==> config.mk <==
export PLATFORM = ihp-sg13g2
export DESIGN_NAME = wb_result_arbiter
export DESIGN_NICKNAME = d
export VERILOG_FILES = /design/src/rtl/wb_result_arbiter.sv
export SDC_FILE = /design/constraint.sdc
export NUM_CORES = 1
export LEC_CHECK = 0
export BUFFER_PORTS_ARGS = -buffer_cell sg13g2_buf_2
export CORE_MARGIN = 30
export CORE_UTILIZATION = 50
export CTS_CLUSTER_DIAMETER = 200
export CTS_CLUSTER_SIZE = 4
export DETAILED_ROUTE_END_ITERATION = 6
export PLACE_DENSITY = 0.87
export SYNTH_ARGS = -nofsm -noshare
export SYNTH_HDL_FRONTEND = slang
export SYNTH_SLANG_ARGS = --single-unit
==> constraint.sdc <==
create_clock -name clk -period 1.08 [get_ports clk]
set_input_delay 0.108 -clock clk [delete_from_list [all_inputs] [get_ports clk]]
set_output_delay 0.108 -clock clk [all_outputs]
set_load 0.005 [all_outputs]
==> src/rtl/wb_result_arbiter.sv <==
// Writeback result arbiter: merges load and ALU results onto one registered write port.
// Loads always win; ALU results that lose arbitration wait in a small in-order FIFO.
module wb_result_arbiter #(
  parameter int DATA_WIDTH      = 32,
  parameter int PHYS_ADDR_WIDTH = 6,
  parameter int FIFO_DEPTH      = 4
) (
  input  logic                          clk,
  input  logic                          rst_n,
  input  logic                          i_flush,
  input  logic                          i_alu_valid,
  output logic                          o_alu_ready,
  input  logic [PHYS_ADDR_WIDTH-1:0]    i_alu_addr,
  input  logic [DATA_WIDTH-1:0]         i_alu_data,
  input  logic                          i_mem_valid,
  input  logic [PHYS_ADDR_WIDTH-1:0]    i_mem_addr,
  input  logic [DATA_WIDTH-1:0]         i_mem_data,
  output logic                          o_wb_uses_rw,
  output logic [PHYS_ADDR_WIDTH-1:0]    o_wb_rw_addr,
  output logic [DATA_WIDTH-1:0]         o_wb_rw_data,
  output logic [$clog2(FIFO_DEPTH):0]   o_fifo_count,
  output logic                          o_overflow
);

  localparam int PW = $clog2(FIFO_DEPTH);
  localparam int CW = PW + 1;
  localparam logic [CW-1:0] DEPTH_C = CW'(FIFO_DEPTH);

  logic [PHYS_ADDR_WIDTH-1:0] fifo_addr [FIFO_DEPTH];
  logic [DATA_WIDTH-1:0]      fifo_data [FIFO_DEPTH];

  logic [PW-1:0]              wr_ptr, wr_ptr_nxt;
  logic [PW-1:0]              rd_ptr, rd_ptr_nxt;
  logic [CW-1:0]              count, count_nxt;
  logic                       uses_nxt;
  logic [PHYS_ADDR_WIDTH-1:0] addr_nxt;
  logic [DATA_WIDTH-1:0]      data_nxt;
  logic                       accept, enq, deq, overflow_set;

  // Ready depends only on the registered count, so a dequeue never opens a slot in the same cycle.
  assign o_alu_ready  = (count < DEPTH_C);
  assign accept       = i_alu_valid & o_alu_ready;
  assign o_fifo_count = count;

  always_comb begin
    uses_nxt     = 1'b0;
    addr_nxt     = o_wb_rw_addr;
    data_nxt     = o_wb_rw_data;
    wr_ptr_nxt   = wr_ptr;
    rd_ptr_nxt   = rd_ptr;
    count_nxt    = count;
    enq          = 1'b0;
    deq          = 1'b0;
    overflow_set = 1'b0;

    if (i_flush) begin
      wr_ptr_nxt = '0;
      rd_ptr_nxt = '0;
    end else if (i_mem_valid) begin
      uses_nxt = 1'b1;
      addr_nxt = i_mem_addr;
      data_nxt = i_mem_data;
      enq      = accept;
    end else if (count != '0) begin
      uses_nxt = 1'b1;
      addr_nxt = fifo_addr[rd_ptr];
      data_nxt = fifo_data[rd_ptr];
      deq      = 1'b1;
      enq      = accept;
    end else if (accept) begin
      uses_nxt = 1'b1;
      addr_nxt = i_alu_addr;
      data_nxt = i_alu_data;
    end

    if (enq) wr_ptr_nxt = wr_ptr + 1'b1;
    if (deq) rd_ptr_nxt = rd_ptr + 1'b1;

    if (i_flush)
      count_nxt = '0;
    else if (enq && !deq)
      count_nxt = count + 1'b1;
    else if (deq && !enq)
      count_nxt = count - 1'b1;

    overflow_set = enq && (count == DEPTH_C);
  end

  always_ff @(posedge clk or negedge rst_n) begin
    if (!rst_n) begin
      o_wb_uses_rw <= 1'b0;
      o_wb_rw_addr <= '0;
      o_wb_rw_data <= '0;
      wr_ptr       <= '0;
      rd_ptr       <= '0;
      count        <= '0;
      o_overflow   <= 1'b0;
    end else begin
      o_wb_uses_rw <= uses_nxt;
      o_wb_rw_addr <= addr_nxt;
      o_wb_rw_data <= data_nxt;
      wr_ptr       <= wr_ptr_nxt;
      rd_ptr       <= rd_ptr_nxt;
      count        <= count_nxt;
      if (overflow_set) o_overflow <= 1'b1;
    end
  end

  // Storage needs no reset: entries are only read while count marks them valid.
  always_ff @(posedge clk) begin
    if (enq) begin
      fifo_addr[wr_ptr] <= i_alu_addr;
      fifo_data[wr_ptr] <= i_alu_data;
    end
  end

endmodule

==> qor.csv, run 1 <==
stage,metric,value,unit
cells_and_area,layout_commonest_cell,dfrbpq_1,
cells_and_area,area_growth,40.2,%
detailed_routing,finalWirelength,39200,um
detailed_routing,via_per_inst,6.00,
power,pwr-share-comb,0.142,
sta,fin_ws,-111,ps
clock_tree,clock-root-buffer,buf_8,
die,num_io_pins,125,
die,core,0.0344,sq mm
setup_path,path_class,reg -> reg,
sta,drv_fanout,1,
sta,hold_viol,0,
detailed_routing,routedWlPerCell,33.5,um
clock_tree,cts.sinks,198,
detailed_routing,drt-pass1-iter-count,5,
sta,clock.fmax,839,MHz
clock_tree,clk_pin_slew_worst_paths,30,ps
synthesis,yosys.cell_types.count,29,
setup_path,crit_path_max_fanout,8,
sta,maxSlewViolCount,0,
placement,gp_congestion,0.560,
synthesis,synth_mux_area_frac,0.244,
outcome,violations,"max-fanout violations, negative setup slack",
die,tap-cell-count,0,
die,dieArea,0.0607,sq mm
setup_path,crit_buf_inv,3,
sta,min_period,1190,ps
power,peakVddDrop,8.27,mV
power,total_power,22.6,mW
power,cellInternalPower,18.6,mW
detailed_routing,wl_metal4,1160,um
detailed_routing,routed-via-count,7037,
synthesis,synth_xor_area_frac,0.00418,
power,p_sw_frac,0.175,
setup_path,end_kind,flop,
grt,overflow,0,
setup_path,critical_path.startpoint_type,flop,
cells_and_area,num_antenna_cells,0,
die,initial_core_util,0.505,
hold_path,worstHoldPathType,in -> reg,
detailed_routing,drtAntennaViolNets,0,
placement,portBuffers,123,
sta,slew_headroom,0.909,
power,cellLeakagePower,893,nW
clock_tree,cts_buffers,49,
setup_path,critPathRequiredTime,1330,ps
clock_tree,cts_tree,built,
setup_path,critPathTopFamily,simple AND/OR/NAND/NOR gates,
sta,setup_viol,172,
grt,grt_max_degree,17,
sta,rsz0062_at_grt,true,
setup_path,arrival,1440,ps
synthesis,synth_compound_area_frac,0.0563,
outcome,outcome,finished with violations,
sta,clock_skew,8.10,ps
power,seqPwrFrac,0.563,
detailed_routing,wl_metal3,16000,um
synthesis,postSynthCellCount,693,
cells_and_area,drive_above_1_share,0.253,
grt,grt_pass1_vias,7442,
die,row_count,49,
grt,grt_pass1_wl,55700,um
synthesis,synth_comb_area_leader,multiplexers,
clock_tree,cts.htree.levels,5,
grt,use_metal2,0.204,
sta,tightest_slew,229,ps
synthesis,ys_warn_count,1,
synthesis,synth_area,0.0174,sq mm
synthesis,ys_ff_latch,198,
clock_tree,max-clock-path-buffers,3,
placement,dp_hpwl,25900,um
placement,place_area,0.0201,sq mm
grt,grt_busiest_layer,Metal2,
job,cap_violations,0,
synthesis,synth.avg_cell_area,25.1,sq um
setup_path,path_cells,nand2b_2 > buf_2 > nor4_2 > nand2_2 > buf_4 > buf_16 > mux2_1,
setup_path,slowest_delay,200,ps
cells_and_area,final_cell_mix,"dfrbpq_1, mux2_1, tiehi",
synthesis,synth_seq_area_share,0.559,
grt,antenna_found_initial,0,
power,pwr-share-clk,0.295,
grt,grt.total_usage,0.0799,
grt,use_metal4,0.00262,
die,die_x,246,um
synthesis,synthSimpleGateAreaFrac,0.0725,
power,p_sw,3.96,mW
clock_tree,clk_latency,370,ps
cells_and_area,fin_area,0.0243,sq mm
die,die_y,246,um
power,power_density,927,mW/mm^2
detailed_routing,drc,0,
setup_path,cpMaxStageDelayCell,dfrbpq_2,
detailed_routing,wl_metal2,22100,um
sta,final.period_utilization,1.10,
detailed_routing,initialDrtViolationCount,389,
cells_and_area,nets,1249,
grt,grt.metal3_usage,0.122,
-- power groups by stage --
stage               clock (mW)  sequential (mW)  combinational [mW]
floorplan                    0             12.5                1.92
global placement             0             12.7                2.59
detailed placement           0             12.7                2.68
CTS                       6.68             12.7                2.93
global route              7.01             12.8                3.43
finish                    6.66             12.7                3.21
-- registers in the layout (all words and copies together) (netlist names) --
register,count
o_fifo_count,3
o_wb_uses_rw,1
wr_ptr,2
rd_ptr,2
fifo_data,128
o_wb_rw_addr,6
fifo_addr,24
o_wb_rw_data,32
-- logic make-up (layout without fill, tap and decap cells) --
logic type | Yosys count | count (layout)
buffers and inverters | 68 | 396
DFF | 198 | 198
xor gates and xnor gates | 5 | 5
and+or+nand+nor | 143 | 143
muxes | 192 | 192
other | 2 | 153
AOI/OAI and AO/OA | 85 | 85
-- metrics by stage --
step / TNS (ps) / std cells / hold WS (ps) / util / setup slack (ps)
after floorplan: -1830 / 844 / 205 / - / -70.1
after global placement: -885 / 1022 / 297 / 0.584 / -75.4
after detailed placement: -6570 / 1024 / 298 / 0.584 / -141
after CTS: -3590 / 1162 / 3.05 / 0.676 / -73.6
after global routing: -16990 / 1172 / 36.1 / 0.708 / -155
final: -9350 / 1172 / 51.7 / 0.708 / -111
-- worst reg2reg max path, stage delays in order (launching register included) --
cell	delay, ps
dfrbpq_2	200
nand2b_2	130
buf_2	100
nor4_2	160
nand2_2	130
buf_4	130
buf_16	90
mux2_1	140
-- final timing paths --
kind / startpoint / to / slack (ps) / cells past startpoint
hold reg to reg: o_wb_rw_data[13] / o_wb_rw_data[13] / 310 / 2
max in group asynchronous: rst_n / o_wb_rw_addr[1] / 370 / 4
setup reg to reg: o_fifo_count[2] / fifo_addr[0][0] / -110 / 7
setup / recovery: o_fifo_count[2] / fifo_addr[0][0] / -110 / 7
min in group asynchronous: rst_n / o_wb_rw_data[4] / 340 / 2
hold / removal: i_mem_data[6] / o_wb_rw_data[6] / 50 / 4
-- cell usage after synthesis --
cell	n	area (sq um)
dfrbpq_1	198	9700
mux2_1	154	2790
nor2b_1	77	699
nor2_1	46	334
a21oi_1	43	390
mux4_1	38	1450
a221oi_1	37	537
buf_4	21	305
buf_1	16	116
buf_2	10	90.7
buf_16	9	408
buf_8	6	142
inv_1	6	32.7
nand2b_1	5	45.4
xnor2_1	4	58.1
nand3_1	3	27.2
nor3_1	3	27.2
nor3_2	3	49.0
o21ai_1	3	27.2
nand2_2	2	21.8
a21o_1	1	12.7
a22oi_1	1	10.8
and2_1	1	9.07
and3_2	1	12.7
nand3b_1	1	12.7
nor4_2	1	21.8
tiehi	1	7.26
tielo	1	7.26
xor2_1	1	14.5
-- timing repair --
action / 4_1_cts / 5_1_grt
setup endpoints to repair: 151 / 190
setup buffers: 7 / 9
gates cloned: 0 / 0
hold endpoints to repair: 194 / 1
pin swaps: 4 / 12
gates resized for setup: 37 / 90
hold buffers: 76 / 1
-- per-layer routing --
| layer | share of wire | vias to the layer above |
|---|---|---|
| Metal3 | 0.41 | 177 |
| Metal1 | - | 3522 |
| Metal5 | 0.00048 | - |
| Metal4 | 0.029 | 4 |
| Metal2 | 0.56 | 3334 |
-- cell type report --
cell class	instances	area [sq um]
Clock buffer	49	1500
Inverter	6	32.7
Timing Repair Buffer	335	5350
Tie cell	153	1110
Sequential cell	198	9710
Multi-Input combinational cell	425	6620
Clock inverter	6	32.7
Fill cell	1318	10100
Power figures use the tool's default switching activity.
==> run 2, diff against run 1 <==
--- a/config.mk
+++ b/config.mk
@@ -7,11 +7,11 @@
 export LEC_CHECK = 0
 export BUFFER_PORTS_ARGS = -buffer_cell sg13g2_buf_2
 export CORE_MARGIN = 30
-export CORE_UTILIZATION = 50
+export CORE_UTILIZATION = 45
 export CTS_CLUSTER_DIAMETER = 200
 export CTS_CLUSTER_SIZE = 4
 export DETAILED_ROUTE_END_ITERATION = 6
-export PLACE_DENSITY = 0.87
+export PLACE_DENSITY = 0.81
 export SYNTH_ARGS = -nofsm -noshare
 export SYNTH_HDL_FRONTEND = slang
 export SYNTH_SLANG_ARGS = --single-unit
==> run 2 against run 1 <==
The run still ends with max-fanout violations, negative setup slack unresolved. Maximum frequency increased by 5.6%. Critical path type unchanged. Sequential power about the same. Combinational power decreased by 6%. Critical path depth unchanged. Clock power about the same. Design area decreased by 3.1%. Non-clock buffer count decreased by 11. Count of clock-buffer cells in the layout unchanged.
==> qor.csv, run 2 (synthesized netlist as in run 1, its figures left out) <==
stage,metric,value,unit,change
outcome,outcome,finished with violations,,unchanged
outcome,violations,"max-fanout violations, negative setup slack",,unchanged
setup_path,critical_path.startpoint_type,flop,,unchanged
job,cap_violations,0,,unchanged
die,tap-cell-count,0,,unchanged
grt,grt_max_degree,17,,unchanged
cells_and_area,final_cell_mix,"dfrbpq_1, mux2_1, tiehi",,unchanged
clock_tree,clk_latency,370,ps,about the same
detailed_routing,routedWlPerCell,31.3,um,was 33.5 um
clock_tree,clk_pin_slew_worst_paths,30,ps,about the same
placement,dp_hpwl,26200,um,was 25900 um
cells_and_area,nets,1238,,was 1249
cells_and_area,fillers,1715,,was 1318
clock_tree,clock-root-buffer,buf_8,,unchanged
die,die_y,256,um,was 246 um
cells_and_area,regArea,0.00971,sq mm,unchanged
sta,clock.fmax,886,MHz,was 839 MHz
power,power_density,947,mW/mm^2,was 927 mW/mm^2
sta,fin_ws,-48.1,ps,was -111 ps
setup_path,path_class,reg -> reg,,unchanged
die,row_count,51,,was 49
setup_path,reg2regPathDepth,7,,unchanged
die,core,0.0378,sq mm,was 0.0344 sq mm
clock_tree,cts_tree,built,,unchanged
setup_path,cpMaxStageDelayCell,dfrbpq_2,,unchanged
setup_path,end_kind,flop,,unchanged
cells_and_area,largestRegisters,"fifo_data (128), o_wb_rw_data (32), fifo_addr (24)",,unchanged
cells_and_area,layout_commonest_cell,dfrbpq_1,,unchanged
clock_tree,cts.htree.levels,5,,unchanged
setup_path,path_cells,nand2b_1 > buf_2 > nor3_2 > nand3_1 > buf_8 > buf_2 > mux2_1,,was nand2b_2 > buf_2 > nor4_2 > nand2_2 > buf_4 > buf_16 > mux2_1
detailed_routing,via_per_inst,5.76,,was 6.00
detailed_routing,drtAntennaViolNets,0,,unchanged
detailed_routing,drc,0,,unchanged
grt,grt_pass1_vias,7404,,was 7442
hold_path,holdPathStages,3,,was 4
grt,grt.total_usage,0.0734,,was 0.0799
setup_path,crit_top_cell,buf_2,,
detailed_routing,routed-via-count,6693,,was 7037
sta,setup_viol,167,,was 172
clock_tree,cts.sinks,198,,unchanged
grt,grt_pass1_wl,54900,um,was 55700 um
cells_and_area,largest_register_ffs,128,,unchanged
cells_and_area,drive_above_1_share,0.239,,was 0.253
grt,antenna_found_initial,0,,unchanged
setup_path,critPathRequiredTime,1330,ps,about the same
placement,place_area,0.0201,sq mm,about the same
power,peakVddDrop,18.8,mV,was 8.27 mV
clock_tree,max-clock-path-buffers,3,,unchanged
detailed_routing,initialDrtViolationCount,247,,was 389
setup_path,crit_path_max_fanout,8,,unchanged
sta,tightest_slew,283,ps,was 229 ps
sta,rsz0062_at_grt,true,,unchanged
setup_path,slowest_delay,190,ps,was 200 ps
sta,hold_viol,0,,unchanged
grt,overflow,0,,unchanged
placement,place_ws,-190,ps,was -141 ps
placement,gp_congestion,0.543,,was 0.560
power,cellLeakagePower,1110,nW,was 893 nW
sta,clock_skew,7.42,ps,was 8.10 ps
die,num_io_pins,125,,unchanged
die,dieArea,0.0657,sq mm,was 0.0607 sq mm
detailed_routing,drt-pass1-iter-count,4,,was 5
placement,portBuffers,123,,unchanged
cells_and_area,fin_area,0.0236,sq mm,was 0.0243 sq mm
clock_tree,cts_buffers,49,,unchanged
hold_path,worstHoldPathType,in -> reg,,unchanged
sta,drv_fanout,1,,unchanged
sta,final.period_utilization,1.04,,was 1.10
detailed_routing,finalWirelength,36300,um,was 39200 um
cells_and_area,largest_register,fifo_data,,unchanged
cells_and_area,multiInputGateArea,0.00660,sq mm,was 0.00662 sq mm
sta,min_period,1130,ps,was 1190 ps
cells_and_area,num_antenna_cells,0,,unchanged
die,initial_core_util,0.460,,was 0.505
setup_path,arrival,1380,ps,was 1440 ps
cells_and_area,area_growth,35.9,%,was 40.2%
sta,maxSlewViolCount,0,,unchanged
sta,slew_headroom,0.887,,was 0.909
die,die_x,256,um,was 246 um
run 2: changes by cell type in the layout (fill, tap and decap cells not counted), sizes merged:
cell / before / now
dlygate4sd3: 77 / 76
buf: 307 / 297
run 2: worst paths after layout:
| kind | startpoint | end | slack, ps |
|---|---|---|---|
| hold reg to reg | o_wb_rw_data[15] | o_wb_rw_data[15] | 310 |
| min in group asynchronous | rst_n | o_wb_rw_data[26] | 360 |
| hold / removal | i_mem_data[17] | o_wb_rw_data[17] | 20 |
| setup / recovery | o_fifo_count[2] | fifo_addr[3][1] | -50 |
| setup reg to reg | o_fifo_count[2] | fifo_addr[3][1] | -50 |
| max in group asynchronous | rst_n | o_wb_rw_data[1] | 330 |
run 2: through the flow:
stage                     total power [mW]  cells  hold slack [ps]  TNS [ps]  utilization
after detailed placement              15.4   1019              299     -8000        0.533
final                                 22.3   1161             18.6     -4200        0.625
after global placement                15.3   1019              298     -3320        0.533
after floorplan                       14.4    844              205     -1830            -
after global routing                  23.0   1161             12.2    -15780        0.625
after CTS                             22.3   1158             3.45     -2800        0.616
run 2: power breakdown:
part	switching [mW]	total [mW]	internal, mW
Clock	2.22	6.64	4.41
Combinational	0.998	3.02	2.03
Sequential	0.602	12.7	12.1
Total	3.83	22.3	18.5
run 2: worst max-delay path, delay by kind of cell (launching register included):
kind,cells,cell delay [ps]
buf+inv,3,350
simple gates,3,320
flops,1,190
mux,1,140
run 2: timing repair:
action	in CTS	in global routing
pin swaps	6	37
hold buffers	76	0
setup endpoints to repair	172	188
endpoints found under the hold margin	193	0
resized for setup	36	41
setup buffers	8	7
run 2: cell type report:
class | instances | share of cell area
multi-input cells | 425 | 0.280
flip-flops and latches | 198 | 0.411
clock inverters | 6 | 0.00138
tie cells | 153 | 0.0471
inverters | 6 | 0.00138
clock buffers | 49 | 0.0638
repair buffers | 324 | 0.195
run 2: per-layer routing:
metal,global-route usage,wire length [um],vias to the layer above
Metal1,-,-,3498
Metal3,0.116,15800,79
Metal5,0,6,-
Metal2,0.184,20100,3114
Metal4,0,457,2
==> run 3, diff against run 2 <==
==> constraint.sdc (replaced) <==
create_clock -name clk -period 1.08 [get_ports clk]
set_input_delay 0.108 -clock clk [delete_from_list [all_inputs] [get_ports clk]]
set_output_delay 0.108 -clock clk [all_outputs]
set_load 0.1 [all_outputs]
==> run 3 against run 2 <==
Final cell count is 2.5% higher. Die area stayed put. Sequential power hardly changed. Flip-flop and latch count did not move. Highest routed layer unchanged. Combinational power is 35% higher. Largest power group unchanged. Wire length rose by 6.4%. The run still ends with max-fanout violations, negative setup slack unresolved.
==> qor.csv, run 3 (synthesized netlist as in run 1, its figures left out) <==
stage,metric,value,unit,change
setup_path,crit_buf_inv,5,,was 3
detailed_routing,drc,0,,unchanged
power,peakVddDrop,24.7,mV,was 18.8 mV
detailed_routing,initialDrtViolationCount,397,,was 247
power,power_density,955,mW/mm^2,was 947 mW/mm^2
cells_and_area,area_growth,41.7,%,was 35.9%
placement,placed_cells,1026,,was 1019
setup_path,path_cells,buf_1 > nor3_2 > buf_2 > a21oi_2 > buf_8 > buf_1 > buf_2 > nor2_2 > a221oi_1,,was nand2b_1 > buf_2 > nor3_2 > nand3_1 > buf_8 > buf_2 > mux2_1
die,core,0.0378,sq mm,unchanged
setup_path,cpMaxStageDelayCell,dfrbpq_2,,unchanged
setup_path,r2r_setup_slack,-140,ps,was -50 ps
setup_path,critPathRequiredTime,1300,ps,was 1330 ps
clock_tree,cts.sinks,198,,unchanged
setup_path,end_kind,flop,,unchanged
grt,grt.total_usage,0.0742,,was 0.0734
clock_tree,clk_latency,380,ps,was 370 ps
job,cap_violations,0,,unchanged
die,die_x,256,um,unchanged
setup_path,critical_path.startpoint_type,flop,,unchanged
hold_path,min_from,i_mem_data[6],,was i_mem_data[17]
detailed_routing,drtAntennaViolNets,0,,unchanged
clock_tree,cts_buffers,49,,unchanged
power,pwr-share-clk,0.285,,was 0.297
die,row_count,51,,unchanged
die,dieArea,0.0657,sq mm,unchanged
hold_path,hold_end,o_wb_rw_data[6],,was o_wb_rw_data[17]
cells_and_area,final_cell_mix,"dfrbpq_1, mux2_1, tiehi",,unchanged
cells_and_area,layout_commonest_cell,dfrbpq_1,,unchanged
cells_and_area,largest_register,fifo_data,,unchanged
sta,rsz0062_at_grt,true,,unchanged
detailed_routing,via_per_inst,5.85,,was 5.76
grt,grt_pass1_vias,7445,,was 7404
sta,slew_headroom,0.894,,was 0.887
grt,grt_pass1_wl,55600,um,was 54900 um
power,cellInternalPower,18.7,mW,was 18.5 mW
setup_path,reg2reg_to,o_wb_rw_data[2],,was fifo_addr[3][1]
setup_path,path_class,reg -> reg,,unchanged
placement,gp_congestion,0.535,,was 0.543
hold_path,holdPathStages,4,,was 3
cells_and_area,largestRegisters,"fifo_data (128), o_wb_rw_data (32), fifo_addr (24)",,unchanged
setup_path,r2r_start,o_fifo_count[2],,unchanged
power,cellLeakagePower,1090,nW,was 1110 nW
clock_tree,max-clock-path-buffers,3,,unchanged
clock_tree,clock-root-buffer,buf_8,,unchanged
grt,antenna_found_initial,0,,unchanged
placement,place_ws,-78.3,ps,was -190 ps
setup_path,reg2regPathDepth,9,,was 7
cells_and_area,multiInputGateArea,0.00661,sq mm,was 0.00660 sq mm
clock_tree,clk_pin_slew_worst_paths,30,ps,about the same
cells_and_area,final_cells,1190,,was 1161
cells_and_area,drive_above_1_share,0.256,,was 0.239
clock_tree,cts_tree,built,,unchanged
die,initial_core_util,0.460,,unchanged
cells_and_area,fillers,1583,,was 1715
die,num_io_pins,125,,unchanged
setup_path,slowest_delay,200,ps,was 190 ps
sta,fin_hold_ws,37.6,ps,was 18.6 ps
sta,clock.fmax,821,MHz,was 886 MHz
die,die_y,256,um,unchanged
setup_path,arrival,1440,ps,was 1380 ps
sta,final.period_utilization,1.13,,was 1.04
detailed_routing,finalWirelength,38700,um,was 36300 um
clock_tree,cts.htree.levels,5,,unchanged
cells_and_area,largest_register_ffs,128,,unchanged
power,p_sw_frac,0.206,,was 0.171
cells_and_area,nets,1267,,was 1238
sta,min_period,1220,ps,was 1130 ps
detailed_routing,routedWlPerCell,32.5,um,was 31.3 um
power,seqPwrFrac,0.541,,was 0.567
sta,drv_fanout,1,,unchanged
sta,setup_viol,190,,was 167
placement,dp_hpwl,26300,um,was 26200 um
setup_path,critPathLaunch,o_fifo_count[2],,unchanged
setup_path,critPathTopFamily,buffers and inverters,,unchanged
cells_and_area,regArea,0.00971,sq mm,about the same
power,total_power,23.5,mW,was 22.3 mW
power,p_sw,4.83,mW,was 3.83 mW
sta,tightest_slew,266,ps,was 283 ps
cells_and_area,num_antenna_cells,0,,unchanged
grt,grt_max_degree,17,,unchanged
sta,hold_viol,0,,unchanged
outcome,outcome,finished with violations,,unchanged
outcome,violations,"max-fanout violations, negative setup slack",,unchanged
sta,fin_ws,-138,ps,was -48.1 ps
setup_path,crit_path_max_fanout,6,,was 8
power,pwr-share-comb,0.174,,was 0.135
detailed_routing,routed-via-count,6962,,was 6693
placement,portBuffers,123,,unchanged
sta,maxSlewViolCount,0,,unchanged
hold_path,worstHoldPathType,in -> reg,,unchanged
detailed_routing,drt-pass1-iter-count,4,,unchanged
sta,clock_skew,10.2,ps,was 7.42 ps
cells_and_area,final_core_util,0.652,,was 0.625
grt,overflow,0,,unchanged
die,tap-cell-count,0,,unchanged
-- run 3: per-layer routing --
metal   wire, um  track usage  up-vias
Metal3     15800        0.114      127
Metal1         -            -     3563
Metal5         4            0        -
Metal4       932     0.000919        2
Metal2     21900        0.190     3270
-- run 3: cell type report --
class / instances / share of cell area
Clock buffer: 49 / 0.0611
Sequential cell: 198 / 0.395
Inverter: 6 / 0.00133
Multi-Input combinational cell: 425 / 0.269
Tie cell: 153 / 0.0451
Timing Repair Buffer: 353 / 0.228
Clock inverter: 6 / 0.00133
-- run 3: worst max-delay path by stage --
| stage | end | cells past startpoint | slack [ps] |
|---|---|---|---|
| 2_1_floorplan | fifo_data[1][11] | 9 | -230 |
| 3_3_place_gp | o_wb_rw_addr[4] | 6 | -60 |
| 3_5_place_dp | o_wb_rw_addr[4] | 6 | -80 |
| 4_1_cts | fifo_data[0][19] | 7 | -60 |
| 5_1_grt | fifo_data[3][24] | 8 | -220 |
| 6_report | o_wb_rw_data[2] | 9 | -140 |
-- run 3: timing repair --
item                                    CTS  global route
hold endpoints to repair                196             0
endpoints found under the setup margin  125           194
pin swaps                                 6            16
gates resized for setup                  34            85
setup buffers                            11            21
hold buffers                             77             0
-- run 3: power groups by stage --
stage	sequential [mW]	clock [mW]	combinational, mW
2_1_floorplan	13.3	0	1.98
3_3_place_gp	12.7	0	3.49
3_5_place_dp	12.7	0	3.57
4_1_cts	12.7	6.70	3.82
5_1_grt	12.8	7.04	4.32
6_report	12.7	6.70	4.09
-- run 3: worst register-to-register path: cells and delay by family, from the launching register on --
family | cells | stage delay (ps)
AOI/OAI and AO/OA | 2 | 270
buffers and inverters | 5 | 500
DFF | 1 | 200
and+or+nand+nor | 2 | 80
-- run 3: through the flow --
stage	area (sq um)	TNS, ps
6_report	24600	-14380
5_1_grt	24600	-26490
4_1_cts	23500	-4770
3_5_place_dp	20300	-2210
3_3_place_gp	20300	-1450
2_1_floorplan	18700	-28210
